`config.mk`:
```
export PLATFORM = ihp-sg13g2
export DESIGN_NAME = ram_rcmd_sched
export DESIGN_NICKNAME = d
export VERILOG_FILES = /design/src/rtl/ram_rcmd_sched.sv
export SDC_FILE = /design/constraint.sdc
export NUM_CORES = 1
export LEC_CHECK = 0
export BUFFER_PORTS_ARGS = -buffer_cell sg13g2_buf_4
export CAP_MARGIN = 30
export CORE_MARGIN = 30
export CORE_UTILIZATION = 60
export CTS_CLUSTER_SIZE = 6
export DETAILED_ROUTE_END_ITERATION = 10
export HOLD_SLACK_MARGIN = 0.02
export PLACE_DENSITY = 0.82
export SLEW_MARGIN = 20
export SYNTH_ARGS = -nofsm -noshare
export SYNTH_HDL_FRONTEND = slang
export SYNTH_SLANG_ARGS = --single-unit
```
`constraint.sdc`:
```
create_clock -name aclk_s -period 3.25 [get_ports aclk_s]
set_clock_uncertainty 0.15 [all_clocks]
set_input_delay 0.65 -clock aclk_s [delete_from_list [all_inputs] [get_ports aclk_s]]
set_output_delay 0.65 -clock aclk_s [all_outputs]
set_load 0.005 [all_outputs]
```
`src/rtl/ram_rcmd_sched.sv`:
```
// ram_rcmd_sched: read command queue with credit gating and RAM-latency tag tracking
module ram_rcmd_sched #(
   parameter int C_ID     = 16,
   parameter int C_RAM_AW = 15,
   parameter int C_CMD_AW = 3,
   parameter int C_RL     = 2,
   parameter int C_CRED   = 4
) (
   input  logic                       aclk_s,
   input  logic                       rst_n,
   input  logic [C_ID+C_RAM_AW+1:0]   cmd_info,
   input  logic                       cmd_push,
   output logic                       cmd_full,
   output logic [C_CMD_AW:0]          cmd_level,
   output logic                       ram_rd_req,
   output logic [C_RAM_AW:0]          ram_addr,
   input  logic                       ram_rd_ack,
   input  logic                       ram_vld,
   input  logic                       rdf_pop,
   output logic                       rd_vld,
   output logic [C_ID-1:0]            axi_id,
   output logic                       axi_last,
   output logic                       lat_err
);
   localparam int W     = C_ID + C_RAM_AW + 2;
   localparam int DEPTH = 2 ** C_CMD_AW;
   localparam int CW    = $clog2(C_CRED + 1);
   localparam logic [C_CMD_AW:0] L_ONE = (C_CMD_AW+1)'(1);
   localparam logic [CW-1:0]     C_ONE = CW'(1);
   localparam logic [CW-1:0]     C_MAX = CW'(C_CRED);

   logic [W-1:0]        mem_q [DEPTH];
   logic [C_CMD_AW-1:0] wp_q, rp_q;
   logic [C_CMD_AW:0]   level_q, level_d;
   logic [CW-1:0]       cred_q, cred_d;
   logic [C_RL:1]       vld_q, last_q;
   logic [C_ID-1:0]     id_q [1:C_RL];
   logic                lat_err_q;
   logic [W-1:0]        head;
   logic                push, pop, sat, inc, miss;

   // Entry layout is {last, id, addr}; the head entry drives the RAM request
   assign head       = mem_q[rp_q];
   assign ram_addr   = head[C_RAM_AW:0];
   assign cmd_full   = level_q[C_CMD_AW];
   assign cmd_level  = level_q;
   assign push       = cmd_push & ~cmd_full;
   assign ram_rd_req = (|level_q) & (|cred_q);
   assign pop        = ram_rd_ack & ram_rd_req;
   // A credit return with all credits home is a protocol error and is dropped
   assign sat        = rdf_pop & (cred_q == C_MAX);
   assign inc        = rdf_pop & ~sat;
   // Returning data and the oldest tag must arrive together
   assign miss       = ram_vld ^ vld_q[C_RL];
   assign rd_vld     = ram_vld & vld_q[C_RL];
   assign axi_id     = id_q[C_RL];
   assign axi_last   = last_q[C_RL];
   assign lat_err    = lat_err_q;

   // Next occupancy and credit count; simultaneous inc/dec cancel out
   always_comb begin
      level_d = (push & ~pop) ? level_q + L_ONE : (pop & ~push) ? level_q - L_ONE : level_q;
      cred_d  = (pop & ~inc) ? cred_q - C_ONE : (inc & ~pop) ? cred_q + C_ONE : cred_q;
   end

   // Queue storage needs no reset; occupancy decides what is visible
   always_ff @(posedge aclk_s) begin
      if (push) mem_q[wp_q] <= cmd_info;
   end

   // Queue pointers, credits, tag pipeline and sticky error
   always_ff @(posedge aclk_s) begin
      if (!rst_n) begin
         wp_q      <= '0;
         rp_q      <= '0;
         level_q   <= '0;
         cred_q    <= C_MAX;
         vld_q     <= '0;
         last_q    <= '0;
         for (int i = 1; i <= C_RL; i++) id_q[i] <= '0;
         lat_err_q <= 1'b0;
      end else begin
         wp_q      <= push ? wp_q + 1'b1 : wp_q;
         rp_q      <= pop ? rp_q + 1'b1 : rp_q;
         level_q   <= level_d;
         cred_q    <= cred_d;
         vld_q[1]  <= pop;
         id_q[1]   <= pop ? head[C_RAM_AW+1 +: C_ID] : '0;
         last_q[1] <= pop & head[W-1];
         for (int i = 2; i <= C_RL; i++) begin
            vld_q[i]  <= vld_q[i-1];
            id_q[i]   <= id_q[i-1];
            last_q[i] <= last_q[i-1];
         end
         lat_err_q <= lat_err_q | miss | sat;
      end
   end
endmodule
```
Word-level counts from Yosys, hierarchy flattened
Memories as Yosys holds them, arrays and structs flattened. A register that Yosys moved wholly into a read port is not among the register bits.
Index checks and enable logic that the tools add are counted.

operators by class
  add/subtract/negate cells = 6
  equal/unequal tests = 1
  muxes and demuxes = 13
  bitwise operators = 21
  reduce and logical (&&, ||, !) cells = 4

operator list
  kind                                                                count
  16-bit two-way mux                                                  3
  3-bit two-way mux                                                   4
  1-bit AND                                                           11
  3-bit by 1-bit adder with 3-bit output, second input constant       3
  4-bit two-way mux                                                   2
  1-bit inverter                                                      5
  4-bit by 1-bit adder with 4-bit output, second input constant       1
  1-bit two-way mux                                                   4
  1-bit OR                                                            4
  2-bit nonzero test                                                  2
  4-bit OR reduction                                                  1
  4-bit by 1-bit subtractor with 4-bit output, second input constant  1
  3-bit == test, second input constant                                1
  3-bit OR reduction                                                  1
  3-bit by 1-bit subtractor with 3-bit output, second input constant  1
  1-bit XOR                                                           1

storage, ports and cells
  register bits = 18
  RAM bits = 296
  input bits = 39
  output and inout bits = 41
  word-level logic and storage cells = 54
  memories kept = 2

memories
  name   words  width  rd ports  clocked after Yosys merged registers in  write ports  line  source
  mem_q  8      33     1         1                                        1            32    logic [W-1:0] mem_q [DEPTH];
  id_q   2      16     2         0                                        2            37    logic [C_ID-1:0] id_q [1:C_RL];

Longest topological paths before layout
Gate-level depths: netlist of the first run.

  word-level depth = 7
  mapped depth = 9

Worst setup path before layout of the first run
OpenSTA, ideal clock, no wires.

  path type = register to output
  start point = register (tool-made name)
  end point = output ram_addr[10]
  arrival time = 1002 ps
  required time = 2450 ps
  slack = 1448 ps
  cell stages (with the launch flop) = 7
  cell sequence = dfrbpq_1 > buf_2 > buf_4 > buf_4 > mux4_1 > mux2_1 > buf_1

RTL lines
  item       line  source
  to (decl)  16    output logic [C_RAM_AW:0] ram_addr,

==> run metrics, run 1 <==
status finished, final reports clean; register bit count reported by yosys between 300 and 400; Metal4 wire length about 300 um; Internal Dissipation just over 10 mW; HP Class register to register; final setup margin around 760 ps; worst vdd rail ir drop around 3.7 mV; router iterations before antenna repair 4; Final Non-Filler Cells between 1000 and 1500; Layout Area Growth over Synthesis 19.50%; setup bufs post-CTS 0; post-route minimum period roughly 2500 ps; unrepaired setup endpoints after global routing false; Slew @ Worst Pin between 1000 and 1500 ps; DRC violations left 0; First DRT Iteration DRCs 357; total number of vias 7673; Critical Path End Type output pin; post-CTS sizing 0; Antenna Nets Post-Route 0; post-synth cell types 33; Rel. slew slack 0.5471; vias in the first global route roughly 8600; Mapped Area 26290 um2; overall die width 269.3 um; Final Util 0.7238; WS Path Type register to output pin; H-tree levels 3; share of cells above drive strength 1 0.1196; grt ovf 0; DIE HEIGHT about 270 um; max-fanout violation count 0; worst-path maximum fanout 8; clock sink count 317; final setup vio count 0; Clock power frac 0.315; Final Hold Vio Count 0; crit path DAT ~1700 ps; WHS between 100 and 150 ps; DP HPWL approximately 30 mm; crit share post-route 0.7647; CTS max path bufs 3; Rows 55; starting density of the core 0.6057; Root Buffer buf_8; net switching power about 2.2 mW; WP data required ~2500 ps; Mapped Cells around 950; total CTS buffers 62; Ports 80; yosys warns 1; pwr/cell area 393.5 nW/um2; n_diodes 0; post-synthesis sequential area ratio 0.5906; # fillers between 1500 and 2000; hold_buf cts 0; total track usage 0.07353; critical path startpoint category register; routed len/inst between 20 and 30 um; vias per cell ~5.6; Routability Congestion approximately 0.51; worst hold path cell count 1; Total Wirelength approximately 40 mm; LEAKAGE 1006 nW; Tapcells 0; register clock-pin slew on the reported worst setup and hold paths roughly 20 ps; Cells after DPL 1297; initial antenna violation count 0; CTS tree done; setup slack at placement between 600 and 700 ps; Core ar. approximately 43000 um2; Comb power frac 0.139; post-route setup TNS 0 ps; largest net degree at the start of global routing 9; Flop pwr share 0.546; Main synth FF type dfrbpq_1; Reg2Reg Depth 7; die area between 70000 and 80000 um2; DR WL Metal3 about 18 mm; Nets 1400; fin. max-slew vios 0; sw frac 0.1772; max cap viols 0; global-route wire length before repair ~63 mm; Worst-Skew Late Latency around 330 ps; average cell area after synthesis ~28 um2; wire length on Metal2 21.93 mm; fmax approximately 0.40 GHz; port bufs 79
==> metrics by stage <==
| stage | power [mW] | instance area [um2] |
|---|---|---|
| 2_1_floorplan | 8.044 | 28590 |
| 3_3_place_gp | 8.431 | 28660 |
| 3_5_place_dp | 8.499 | 28660 |
| 4_1_cts | 12.41 | 31420 |
| 5_1_grt | 12.75 | 31420 |
| 6_report | 12.36 | 31420 |
==> logic make-up after synthesis <==
logic type	count (synthesis)	share of synthesized area
muxes	351	0.2928
DFF	317	0.5906
buffers and inverters	131	0.06452
and+or+nand+nor	109	0.03685
AOI/OAI and AO/OA	28	0.01000
xor gates and xnor gates	9	0.004968
other	1	0.0002760
==> layout make-up <==
cell class	count	area, um2	share of cell area
clock inverters	1	5.443	0.0001732
tie cells	317	2301	0.07322
flip-flops and latches	317	15530	0.4942
clock buffers	65	2752	0.08760
repair buffers	156	1718	0.05468
inverters	10	54.43	0.001732
multi-input cells	497	9061	0.2884
==> cells in the final DEF (no fill, tap or decap), drive strengths merged <==
cell type  count
buf          221
nor2          33
xor2           4
nand2          7
xnor2          5
dfrbpq       317
tiehi        317
nand2b         2
a21oi         22
mux2         285
inv           11
nor3           7
and3           1
a21o           1
o21ai          2
mux4          66
or3            1
nand4          3
and2          23
nand3          7
or4            2
nor4           3
a22oi          3
nor2b         20
==> registers in the layout, indices dropped and copies added (netlist names), named ones only <==
register,cells
cmd_level,4
cred_q,3
id_q,32
last_q,2
lat_err,1
mem_q,264
rp_q,3
vld_q,2
wp_q,3
==> final timing paths <==
check	start	end	slack (ps)
min	id_q[1][4]$_SDFF_PN0_	id_q[2][4]$_SDFF_PN0_	110
min reg2reg	id_q[1][4]$_SDFF_PN0_	id_q[2][4]$_SDFF_PN0_	110
max reg2reg	register	id_q[1][7]$_SDFF_PN0_	940
max	register	ram_addr[1]	760
==> synthesized netlist by cell type, types with 3 or more instances <==
| master | instances | area share |
|---|---|---|
| and2_1 | 23 | 0.0079 |
| mux4_1 | 66 | 0.096 |
| nor4_1 | 3 | 0.0012 |
| xor2_1 | 4 | 0.0022 |
| dfrbpq_1 | 317 | 0.59 |
| buf_4 | 20 | 0.011 |
| nand3_1 | 7 | 0.0024 |
| buf_16 | 6 | 0.010 |
| inv_1 | 10 | 0.0021 |
| nor3_1 | 6 | 0.0021 |
| buf_1 | 32 | 0.0088 |
| buf_8 | 19 | 0.017 |
| nand4_1 | 3 | 0.0012 |
| mux2_2 | 7 | 0.0053 |
| nand2_1 | 7 | 0.0019 |
| mux2_1 | 278 | 0.19 |
| buf_2 | 44 | 0.015 |
| a22oi_1 | 3 | 0.0012 |
| nor2b_1 | 19 | 0.0066 |
| xnor2_1 | 5 | 0.0028 |
| a21oi_1 | 22 | 0.0076 |
| nor2_1 | 31 | 0.0086 |
==> power by group through the flow <==
stage	clock, mW	combinational [mW]	sequential (mW)
CTS	3.92	1.74	6.76
global route	4.06	1.88	6.82
detailed placement	0	1.71	6.79
finish	3.89	1.72	6.75
floorplan	0	1.40	6.64
global placement	0	1.68	6.76
==> per-layer routing <==
metal	global-route usage	part of all wire	vias to the layer above
Metal5	0	0	-
Metal4	0	0.0074	0
Metal1	-	-	4198
Metal2	0.1783	0.54	3411
Metal3	0.1216	0.45	64
==> critical path, cell delays in order, from the launching register on <==
cell and delay (ps):
dfrbpq_1 360, buf_1 420, mux4_1 360, mux2_1 140, buf_4 80
Note: power is estimated with default switching activity, not from simulation.
==> run 2: changes to the inputs <==
--- a/config.mk
+++ b/config.mk
@@ -8,11 +8,11 @@
 export BUFFER_PORTS_ARGS = -buffer_cell sg13g2_buf_4
 export CAP_MARGIN = 30
 export CORE_MARGIN = 30
-export CORE_UTILIZATION = 60
+export CORE_UTILIZATION = 54
 export CTS_CLUSTER_SIZE = 6
 export DETAILED_ROUTE_END_ITERATION = 10
 export HOLD_SLACK_MARGIN = 0.02
-export PLACE_DENSITY = 0.82
+export PLACE_DENSITY = 0.78
 export SLEW_MARGIN = 20
 export SYNTH_ARGS = -nofsm -noshare
 export SYNTH_HDL_FRONTEND = slang
==> constraint.sdc (replaced) <==
create_clock -name aclk_s -period 2.16 [get_ports aclk_s]
set_clock_uncertainty 0.15 [all_clocks]
set_input_delay 0.432 -clock aclk_s [delete_from_list [all_inputs] [get_ports aclk_s]]
set_output_delay 0.432 -clock aclk_s [all_outputs]
set_load 0.005 [all_outputs]
==> run metrics, run 2 (synthesis gave the netlist of run 1 again) <==
CTS max path bufs 3; DRC violations left 0; register area about 16000 um2; # fillers approximately 2100; Multi-input gate area 9061 um2; hold_buf cts 0; CTS tree done; most frequent cells in the layout dfrbpq_1, tiehi, mux2_1; total number of vias about 7700; total CTS buffers slightly above 60; Rows between 50 and 60; die area 78770 um2; largest net degree at the start of global routing 9; Routability Congestion ~0.5; initial antenna violation count 0; largest reg by FF count mem_q; status finished, final reports clean; fmax around 0.49 GHz; Core ar. roughly 48000 um2; unrepaired setup endpoints after global routing false; WS Path Type register to output pin; Worst-Skew Late Latency 330 ps; final setup vio count 0; total power between 15 and 20 mW; Clock power frac 0.316; Antenna Nets Post-Route 0; max cap viols 0; HP Class register to register; total track usage 0.06734; setup bufs post-CTS 0; clock sink count between 300 and 400; Internal Dissipation about 15 mW; Critical Path End Type output pin; vias per cell 5.573; overall die width approximately 280 um; pwr/cell area approximately 590 nW/um2; worst-path maximum fanout 8; grt ovf 0; WP data required between 1500 and 2000 ps; vias in the first global route 8748; final setup margin 125.5 ps; max-fanout violation count 0; worst vdd rail ir drop between 8 and 9 mV; DP HPWL 29.35 mm; crit path DAT 1450 ps; crit share post-route 0.9419; post-CTS sizing 0; LEAKAGE between 1000 and 1500 nW; post-route minimum period between 2000 and 2500 ps; Root Buffer buf_8; First DRT Iteration DRCs 240; Nets roughly 1400; Layout Area Growth over Synthesis 20.30%; H-tree levels 3; post-route setup TNS 0 ps; Final Hold Vio Count 0; Rel. slew slack 0.8572; DIE HEIGHT about 280 um; Ports 80; global-route wire length before repair between 60 and 70 mm; Flop pwr share 0.544; sw frac 0.1772; critical path startpoint category register; Tapcells 0; Slew @ Worst Pin approximately 360 ps; routed len/inst 28.95 um; router iterations before antenna repair 4; starting density of the core 0.5444; n_diodes 0; max FFs per register 264; Comb power frac 0.140; Final Util 0.6549; register clock-pin slew on the reported worst setup and hold paths about 20 ps; port bufs approximately 80; fin. max-slew vios 0; net switching power about 3.3 mW; setup slack at placement approximately 260 ps; Total Wirelength 39.84 mm; share of cells above drive strength 1 0.1308
## run 2: cell count changes in the layout (fill, tap and decap cells not counted)
cell / delta
buf_2: +8
buf_8: +4
buf_1: -4
buf_4: +5
## run 2: per-layer routing
layer   part of all wire  GRT usage  vias to the layer above  wire length [um]
Metal5           0.00035          0                        -                14
Metal4            0.0049          0                        2               196
Metal3              0.46     0.1136                       52             18490
Metal2              0.53     0.1603                     3389             21140
Metal1                 -          -                     4226                 -
## run 2: through the flow
stage,hold slack [ps],instances,instance area [um2]
global placement,100.4,1310,28860
detailed placement,100.5,1310,28860
floorplan,99.03,1262,28590
CTS,104.7,1376,31620
global route,106.5,1376,31630
finish,103.8,1376,31630
## run 2: layout make-up
class,count,share of cell area
sequential,317,0.4909
multi-input combinational,497,0.2865
clock buffer,65,0.08701
tie,317,0.07273
timing repair buffer,169,0.06097
inverter,10,0.001721
clock inverter,1,0.0001721
## run 2: critical path, stage by stage, from the launching register on
cell and delay (ps):
dfrbpq_1 330, buf_2 270, mux4_1 300, mux2_1 140, buf_4 80
## run 2: power groups by stage
| stage | Clock (mW) | Sequential, mW | Combinational, mW |
|---|---|---|---|
| floorplan | 0 | 9.99 | 2.11 |
| global placement | 0 | 10.2 | 2.56 |
| detailed placement | 0 | 10.2 | 2.60 |
| CTS | 5.92 | 10.1 | 2.63 |
| global route | 6.14 | 10.2 | 2.85 |
| finish | 5.88 | 10.1 | 2.60 |
## run 2: final timing paths
kind / startpoint / to / slack [ps] / cells after the start
worst max-delay path: register / ram_addr[15] / 130 / 4
worst min register to register: id_q[1][8]$_SDFF_PN0_ / id_q[2][8]$_SDFF_PN0_ / 100 / 1
worst max register to register: register / id_q[1][7]$_SDFF_PN0_ / 400 / 6
worst min-delay path: id_q[1][8]$_SDFF_PN0_ / id_q[2][8]$_SDFF_PN0_ / 100 / 1
==> run 3: changes to the inputs <==
--- a/config.mk
+++ b/config.mk
@@ -5,6 +5,7 @@
 export SDC_FILE = /design/constraint.sdc
 export NUM_CORES = 1
 export LEC_CHECK = 0
+export ABC_AREA = 1
 export BUFFER_PORTS_ARGS = -buffer_cell sg13g2_buf_4
 export CAP_MARGIN = 30
 export CORE_MARGIN = 30
==> constraint.sdc (replaced) <==
create_clock -name aclk_s -period 2.16 [get_ports aclk_s]
set_clock_uncertainty 0.15 [all_clocks]
set_input_delay 0.432 -clock aclk_s [delete_from_list [all_inputs] [get_ports aclk_s]]
set_output_delay 0.432 -clock aclk_s [all_outputs]
set_load 0.02 [all_outputs]
==> run metrics, run 3 <==
Metal4 wire length around 1.7 mm; router iterations before antenna repair 4; top-count cell post-synth o21ai_1; grt ovf 0; commonest cells in the synthesized netlist o21ai_1, dfrbpq_1, nand2_1; global-route wire length before repair around 77 mm; Rows 58; vias per cell between 5 and 6; port bufs between 70 and 80; register area around 16000 um2; Mapped Area 26270 um2; crit path cell chain inv_4, buf_1, buf_2, a21oi_1, o21ai_1, o21ai_1, mux2_1, buf_4; Tapcells 0; HP Class register to register; Total Wirelength approximately 49 mm; setup slack at placement 268.3 ps; DRC violations left 0; Main synth FF type dfrbpq_1; post-synthesis sequential area ratio 0.5911; Core ar. approximately 48000 um2; H-tree levels 3; yosys warns 1; WP data required 1580 ps; max cap viols 0; unrepaired setup endpoints after global routing false; Crit-path slowest cell dfrbpq_2; max FFs per register around 260; post-synth cell types 25; fin. max-slew vios 0; Routability Congestion 0.5108; pwr/cell area 614.3 nW/um2; Metal4 usage 0.0009945; final setup vio count 0; CP bufs+invs 4; most common library cell in the layout ignoring fill and taps o21ai_1; largest reg by FF count mem_q; Worst-Skew Late Latency 330 ps; crit share post-route 0.9123; CP dominant cell by count o21ai_1; top post-synthesis cells by area dfrbpq_1, o21ai_1, nand2_1; final setup margin approximately 190 ps; LEAKAGE ~1200 nW; routed len/inst 23.68 um; GR Layer Usage Metal2 0.2056; WS Path Type register to output pin; Layout Area Growth over Synthesis 23.96%; clock sink count 317; fmax between 0.5 and 0.6 GHz; register clock-pin slew on the reported worst setup and hold paths 20 ps; max incr delay on CP 220 ps; starting density of the core 0.5439; wire length on Metal2 ~26 mm; total track usage 0.08199; hold_buf cts 0; Multi-input gate area 8704 um2; worst-path maximum fanout 8; Antenna Nets Post-Route 0; DR WL Metal3 roughly 22 mm; Yosys top cell area share 0.5911; Final Hold Vio Count 0; n_diodes 0; vias in the first global route 11797; die area 78730 um2; Root Buffer buf_8; critical path startpoint category register; overall die width around 280 um; Rel. slew slack 0.8556; post-route minimum period just under 2000 ps; DP HPWL 36.17 mm; First DRT Iteration DRCs between 600 and 700; worst vdd rail ir drop 24.33 mV; total CTS buffers 62; Ports 80; max-fanout violation count 0; Top Family by Delay on Critical Path buffers and inverters; total number of vias approximately 12000; Final Util 0.6743; Metal3 GRT Util 0.1293; CTS max path bufs 3; DIE HEIGHT between 200 and 300 um; status finished, final reports clean; Mapped Cells between 1500 and 2000; average cell area after synthesis between 15 and 20 um2; Slew @ Worst Pin 362.0 ps; register bit count reported by yosys ~320; Critical Path End Type output pin; # fillers ~2200; Nets around 2100; post-route setup TNS 0 ps; Top Usage Layer GRT Metal2; CTS tree done; largest net degree at the start of global routing 9; share of cells above drive strength 1 0.09078; initial antenna violation count 0; largest area contributor in the netlist dfrbpq_1; crit path DAT roughly 1400 ps; most frequent cells in the layout o21ai_1, tiehi, dfrbpq_1
## run 3: cell types whose count changed after synthesis, sizes merged, moves of 16 or more
cell    delta
nand2    +230
o21ai    +368
and2      -23
nand2b    +16
mux4      -66
a21oi    +136
mux2     -252
nor2     +102
inv      +127
## run 3: per-stage QoR
step	hold WS (ps)	total power [mW]	cell area, um2	instances
after global routing	94.66	20.77	32570	2082
after CTS	95.33	20.03	32550	2082
final	102.0	20.01	32570	2082
after global placement	93.36	13.95	29790	2016
after detailed placement	96.42	14.12	29790	2016
after floorplan	91.23	12.97	28570	1891
## run 3: worst min-delay path, stage by stage (launching register included)
cell      delay, ps
dfrbpq_1        160
nand2_1          30
inv_1            20
## run 3: worst paths after layout
| kind | depth (start not counted) | slack, ps | to | startpoint |
|---|---|---|---|---|
| setup / recovery | 8 | 190 | ram_addr[2] | register |
| hold / removal | 2 | 100 | id_q[2][11]$_SDFF_PN0_ | id_q[1][11]$_SDFF_PN0_ |
| setup reg to reg | 7 | 480 | id_q[1][7]$_SDFF_PN0_ | register |
| hold reg to reg | 2 | 100 | id_q[2][11]$_SDFF_PN0_ | id_q[1][11]$_SDFF_PN0_ |
## run 3: area by class of cell
type                            count  share of cell area
Sequential cell                   317              0.4769
Multi-Input combinational cell    991              0.2672
Clock buffer                       65             0.08451
Timing Repair Buffer              254             0.07727
Tie cell                          317             0.07064
Inverter                          137             0.02334
Clock inverter                      1           0.0001671
## run 3: routing by layer
layer,share of wire,vias up
Metal1,-,6138
Metal2,0.53,5300
Metal3,0.44,285
Metal5,0.00049,-
Metal4,0.035,4
## run 3: cell families after synthesis
| kind of cell | Yosys count | share of synthesized area |
|---|---|---|
| AOI/OAI and AO/OA | 546 | 0.1901 |
| xor gates and xnor gates | 4 | 0.002210 |
| buffers and inverters | 266 | 0.07741 |
| DFF | 317 | 0.5911 |
| muxes | 33 | 0.02279 |
| other | 1 | 0.0002762 |
| and+or+nand+nor | 408 | 0.1162 |
## run 3: power by group
group          internal (mW)  switching, mW
Combinational           1.42           1.97
Sequential              10.1          0.585
Clock                   4.04           1.85
## run 3: repair_timing
item                                    in CTS  in global routing
setup buffers                                0                  0
gates resized for setup                      0                 10
endpoints found under the setup margin       0                 15
